`config.mk`:
```
export PLATFORM = ihp-sg13g2
export DESIGN_NAME = seq_pair_feeder
export DESIGN_NICKNAME = d
export VERILOG_FILES = /design/src/rtl/calc_siruri_pkg.sv /design/src/rtl/seq_pair_feeder.sv
export SDC_FILE = /design/constraint.sdc
export NUM_CORES = 1
export LEC_CHECK = 0
export BUFFER_PORTS_ARGS = -buffer_cell sg13g2_buf_2
export CORE_MARGIN = 20
export CORE_UTILIZATION = 45
export CTS_CLUSTER_DIAMETER = 80
export DETAILED_ROUTE_END_ITERATION = 6
export GPL_TIMING_DRIVEN = 0
export HOLD_SLACK_MARGIN = 0.06
export PLACE_DENSITY = 0.67
export SKIP_CTS_REPAIR_TIMING = 1
export SYNTH_ARGS = -nofsm -noshare
export SYNTH_HDL_FRONTEND = slang
export SYNTH_SLANG_ARGS = --single-unit
```
`constraint.sdc`:
```
create_clock -name clk -period 1.2 [get_ports clk]
set_input_delay 0.18 -clock clk [delete_from_list [all_inputs] [get_ports clk]]
set_output_delay 0.18 -clock clk [all_outputs]
set_load 0.01 [all_outputs]
```
`src/rtl/calc_siruri_pkg.sv`:
```
// ----------------------------------------------------------------------------
// calc_siruri_pkg
// Shared constants for the sequence calculator: element and counter widths,
// and the state encoding of the pair feeder.
// ----------------------------------------------------------------------------
package calc_siruri_pkg;

  localparam int DATA_W = 8;  // element width, fixed by the compute stage
  localparam int CNT_W  = 8;  // element counter / seq_len width

  // Feeder states: no element held / previous element held.
  localparam logic [0:0] S_FIRST = 1'b0;
  localparam logic [0:0] S_PAIR  = 1'b1;

endpackage : calc_siruri_pkg

```
`src/rtl/seq_pair_feeder.sv`:
```
// ----------------------------------------------------------------------------
// seq_pair_feeder
// Accepts a last-tagged byte stream and emits registered sliding pairs
// (x[i], x[i+1]) for the compute stage. A one-element sequence emits
// (x[0], 0). Also reports the element count of each sequence on its last
// pair and a sticky flag for sequences longer than 2^CNT_W-1 elements.
// Ports:
//   clk        in   1       rising-edge clock
//   rst        in   1       synchronous active-high reset
//   in_data    in   DATA_W  sequence element
//   in_valid   in   1       in_data valid
//   in_last    in   1       in_data ends the current sequence
//   in_ready   out  1       element accepted when in_valid && in_ready
//   pair_in0   out  DATA_W  earlier element x[i]
//   pair_in1   out  DATA_W  later element x[i+1]
//   pair_valid out  1       pair valid
//   pair_last  out  1       pair is last of its sequence
//   pair_ready in   1       pair consumed when pair_valid && pair_ready
//   seq_len    out  CNT_W   element count, meaningful with pair_valid && pair_last
//   len_ovf    out  1       sticky: some sequence exceeded 2^CNT_W-1 elements
// ----------------------------------------------------------------------------
module seq_pair_feeder
  import calc_siruri_pkg::*;
#(
  parameter int DATA_W = calc_siruri_pkg::DATA_W,
  parameter int CNT_W  = calc_siruri_pkg::CNT_W
) (
  input  logic              clk,
  input  logic              rst,
  input  logic [DATA_W-1:0] in_data,
  input  logic              in_valid,
  input  logic              in_last,
  output logic              in_ready,
  output logic [DATA_W-1:0] pair_in0,
  output logic [DATA_W-1:0] pair_in1,
  output logic              pair_valid,
  output logic              pair_last,
  input  logic              pair_ready,
  output logic [CNT_W-1:0]  seq_len,
  output logic              len_ovf
);

  localparam logic [CNT_W-1:0] CNT_MAX = '1;

  logic [0:0]        state, state_nx;
  logic [DATA_W-1:0] prev;
  logic [CNT_W-1:0]  cnt, cnt_inc;
  logic              cnt_sat;
  logic              accept;
  logic              load;

  // Single output slot: an element can enter whenever the slot is empty or
  // is being drained this cycle. Independent of in_valid.
  assign in_ready = !pair_valid || pair_ready;

  // --------------------------------------------------------------------------
  // Next-state / accept logic
  // --------------------------------------------------------------------------
  always_comb begin
    // NOTE: every combinational output gets a default before any branch, so
    // no path leaves it unassigned and no latch is inferred.
    accept   = in_valid && in_ready;
    cnt_sat  = (cnt == CNT_MAX);
    cnt_inc  = cnt_sat ? CNT_MAX : cnt + CNT_W'(1);
    // A pair is produced by every accept in S_PAIR, and by a lone last
    // element in S_FIRST.
    load     = accept && ((state == S_PAIR) || in_last);
    state_nx = state;
    if (accept) begin
      state_nx = in_last ? S_FIRST : S_PAIR;
    end
  end

  // --------------------------------------------------------------------------
  // State, previous element, element counter, overflow flag
  // --------------------------------------------------------------------------
  // NOTE: sequential state uses non-blocking assignments only, so every
  // register samples the pre-edge values regardless of block ordering.
  always_ff @(posedge clk) begin
    if (rst) begin
      state   <= S_FIRST;
      prev    <= '0;
      cnt     <= '0;
      len_ovf <= 1'b0;
    end else begin
      state <= state_nx;
      if (accept) begin
        if (state == S_FIRST) begin
          cnt <= CNT_W'(1);
          if (!in_last) begin
            prev <= in_data;
          end
        end else begin
          prev <= in_data;
          cnt  <= in_last ? '0 : cnt_inc;
          // An accept with the counter already at max would exceed it.
          if (cnt_sat) begin
            len_ovf <= 1'b1;
          end
        end
      end
    end
  end

  // --------------------------------------------------------------------------
  // Output pair registers: load when free or being consumed, else hold
  // --------------------------------------------------------------------------
  always_ff @(posedge clk) begin
    if (rst) begin
      pair_in0   <= '0;
      pair_in1   <= '0;
      pair_valid <= 1'b0;
      pair_last  <= 1'b0;
      seq_len    <= '0;
    end else if (load) begin
      // load implies accept, which implies the slot is free or draining.
      pair_in0   <= (state == S_PAIR) ? prev : in_data;
      pair_in1   <= (state == S_PAIR) ? in_data : '0;
      pair_valid <= 1'b1;
      pair_last  <= in_last;
      if (in_last) begin
        seq_len <= (state == S_PAIR) ? cnt_inc : CNT_W'(1);
      end
    end else if (pair_ready) begin
      pair_valid <= 1'b0;
    end
  end

endmodule : seq_pair_feeder

```
==> run summary <==
====================================================================================================
Cell-internal power                                                                        0.00246 W
Die area                                                                                   18100 um2
Slew @ Worst Pin                                                                            0.315 ns
Part of the total power dissipated in the clock network                                        0.208
Sequential Area                                                                             2160 um2
Switching part of the total power                                                              0.166
Detailed placer's ending HPWL                                                                5610 um
Number of unique standard cell types used by synthesis                                            33
RSZ-0062 raised after global routing                                                              no
Iteration-0 DRC count of the detailed router                                                      92
Final hold violation count                                                                         0
Number of rows created at floorplan                                                               24
PnR worst setup slack                                                                      0.0937 ns
Routed Metal2 length                                                                         3750 um
Global-route wire length before repair                                                      11300 um
Clock-pin slew reported for the worst setup and hold paths after clock tree synthesis        0.05 ns
First-pass detailed-route iteration total                                                          4
Antenna diode count                                                                                0
Final net count                                                                                  341
Routed WL per cell                                                                           22.0 um
Die W                                                                                         135 um
Vias after detailed routing                                                                     1760
Post-Syn Area                                                                               4040 um2
Starting density of the core                                                                   0.473
Number of vias per cell after detailed routing                                                  5.33
Pins over their fanout limit                                                                       0
Number of buffers added on ports                                                                  39
Wirelength, routed                                                                           7250 um
TritonCTS clock tree                                                                            done
Number of cells in the finished layout apart from fillers                                        330
Primary flip-flop cell chosen by synthesis mapping                                      sg13g2_dfrbpq_1
CTS Buf Count                                                                                      9
GP Congestion                                                                                  0.480
Setup CP Type                                                                           flip-flop to flip-flop
Overall routing resource usage                                                                0.0572
Fraction of layout instances using a drive strength above 1                                    0.233
Count of final max-slew check failures                                                             0
Required time of the worst setup path                                                        1.29 ns
Max Fclk                                                                                     904 MHz
Final ANT Viol Nets                                                                                0
Leakage                                                                                       241 nW
Biggest fanout along the worst timing path                                                         8
Mapped Cells                                                                                     226
Setup violation total in the final timing report                                                   0
Total global routing overflow                                                                      0
Vias in the first global route                                                                  1929
Routed wl Metal3                                                                             3420 um
Outcome                                                                                    completed
Die extent in y                                                                               135 um
Worst min-delay path category                                                           primary input to flip-flop
Total Metal4 wirelength after detailed routing                                                 82 um
Number of warning messages in the yosys log                                                        1
Uppermost signal routing layer after detailed routing                                         Metal4
CTS Root Buffer Type                                                                    sg13g2_buf_4
Share of the core filled with cells in the final layout                                        0.578
Number of antenna violations at the first check in global routing                                  0
Layout overhead on the synthesized area                                                        22.3%
Area taken by multi-input logic gates                                                       1630 um2
Worst rel slew slack                                                                           0.875
Worst setup EP type                                                                        flip-flop
Number of clock sinks                                                                             44
Proportion of power drawn by flip-flops and latches                                            0.701
PwrDens                                                                                   599 nW/um2
Syn_area_per_cell                                                                           17.9 um2
TNS Setup                                                                                       0 ns
Total net switching power                                                                 0.000489 W
Clock insertion delay at the later pin of the skew report                                    0.22 ns
Maximum level of the CTS H-tree                                                                    3
Logic pwr share                                                                                0.090
Tap cells                                                                                          0
Post-route minimum period                                                                    1.11 ns
Number of cells after detailed placement                                                         317
Sequential element share of the synthesized area                                               0.534
Largest clock skew in the final design                                                    0.00458 ns
Number of buffers on the longest clock path                                                        2
CP startpoint kind                                                                         flip-flop
Pin count of the biggest net entering global routing                                               9
Number of design rule violations left after detail routing                                         0
Final cycle utilization of the critical path                                                   0.922
Worst IR drop on VDD                                                                       0.00548 V
FF+latch count, synth                                                                             44
Critical Path AT                                                                             1.20 ns
Post-place setup slack                                                                     -0.148 ns
Number of fill cells in the layout                                                               490
Area inside the core boundary                                                               8530 um2
Number of violations of the max-capacitance limit                                                  0
Number of placed I/O pins                                                                         41
====================================================================================================
-- worst max-delay path: stages, from the launching register on --
cell,delay [ns]
sg13g2_dfrbpq_1,0.19
sg13g2_nand2b_2,0.11
sg13g2_buf_8,0.11
sg13g2_buf_2,0.13
sg13g2_nand2_2,0.06
sg13g2_buf_8,0.08
sg13g2_buf_4,0.10
sg13g2_nand3_1,0.10
sg13g2_a21oi_1,0.10
-- area by class of cell --
cell class	count	share of cell area
Multi-Input combinational cell	160	0.331
Tie cell	44	0.0647
Inverter	7	0.00772
Timing Repair Buffer	48	0.0879
Clock inverter	4	0.00441
Sequential cell	44	0.437
Clock buffer	9	0.0265
Buffer	14	0.0408
-- power by group through the flow --
stage	Sequential, W	Clock (W)	Combinational (W)
after floorplan	0.00210	0	0.000168
after global placement	0.00209	0	0.000256
after detailed placement	0.00210	0	0.000264
after CTS	0.00207	0.000637	0.000266
after global routing	0.00207	0.000691	0.000294
final	0.00207	0.000616	0.000267
-- synthesized netlist by cell type, types with 3 or more instances --
cell             number  area share
sg13g2_dfrbpq_1      44        0.53
sg13g2_a21oi_1       23       0.052
sg13g2_nor2_1        22       0.040
sg13g2_nand2_1       17       0.031
sg13g2_mux2_1        16       0.072
sg13g2_nor3_1        16       0.036
sg13g2_and2_1        12       0.027
sg13g2_nand3_1       12       0.027
sg13g2_o21ai_1        9       0.020
sg13g2_inv_1          7      0.0094
sg13g2_buf_4          4       0.014
sg13g2_buf_8          4       0.023
sg13g2_buf_1          3      0.0054
sg13g2_buf_2          3      0.0067
sg13g2_nand2_2        3      0.0081
sg13g2_nand2b_1       3      0.0067
sg13g2_nand4_1        3      0.0081
sg13g2_nor3_2         3       0.012
sg13g2_or2_1          3      0.0067
-- through the flow --
step           cell area, um2  hold WS, ns  total power (W)
2_1_floorplan            4350        0.286          0.00227
3_3_place_gp             4700        0.272          0.00235
3_5_place_dp             4770        0.277          0.00236
4_1_cts                  4920        0.107          0.00297
5_1_grt                  4930       0.0968          0.00306
6_report                 4930        0.111          0.00295
-- layout by cell type, fill, tap and decap left out, types with 2 or more instances in the layout --
master            n
sg13g2_a21o_1     2
sg13g2_nand4_1    3
sg13g2_nand2_1   17
sg13g2_nor2b_1    2
sg13g2_and3_1     2
sg13g2_nand3_1   12
sg13g2_nor2_1    22
sg13g2_a221oi_1   2
sg13g2_dfrbpq_1  44
sg13g2_nand2b_1   3
sg13g2_a21oi_1   23
sg13g2_nor3_2     3
sg13g2_buf_2     46
sg13g2_mux2_1    16
sg13g2_buf_4     14
sg13g2_nor3_1    16
sg13g2_buf_1      7
sg13g2_tiehi     44
sg13g2_and2_1    12
sg13g2_or2_1      3
sg13g2_inv_1     11
sg13g2_nand2_2    3
sg13g2_o21ai_1    9
sg13g2_buf_8      4
sg13g2_nand2b_2   2
-- sequential cells by signal (all words and copies together) (netlist names) --
signal	count
pair_last	1
prev	8
pair_valid	1
len_ovf	1
pair_in1	8
cnt	8
seq_len	8
pair_in0	8
state	1
-- kinds of logic after synthesis --
kind of cell              synth area share
AOI/OAI and AO/OA                   0.0890
xor gates and xnor gates           0.00360
buffers and inverters               0.0594
DFF                                  0.534
muxes                               0.0719
other                              0.00180
and+or+nand+nor                      0.240
-- final timing paths --
kind                            slack (ns)     endpoint  depth (start not counted)        from
worst max-delay path                  0.09  pair_in1[7]                          8  pair_valid
worst min-delay path                  0.11       cnt[5]                          2         rst
worst max register to register        0.09  pair_in1[7]                          8  pair_valid
worst min register to register        0.29   seq_len[3]                          2  seq_len[3]
-- per-layer routing --
metal,GRT usage,vias to the layer above
Metal1,-,967
Metal2,0.137,774
Metal3,0.0960,19
Metal4,0.000529,0
Metal5,0,-
No activity file was read; power rests on OpenSTA's default activity.
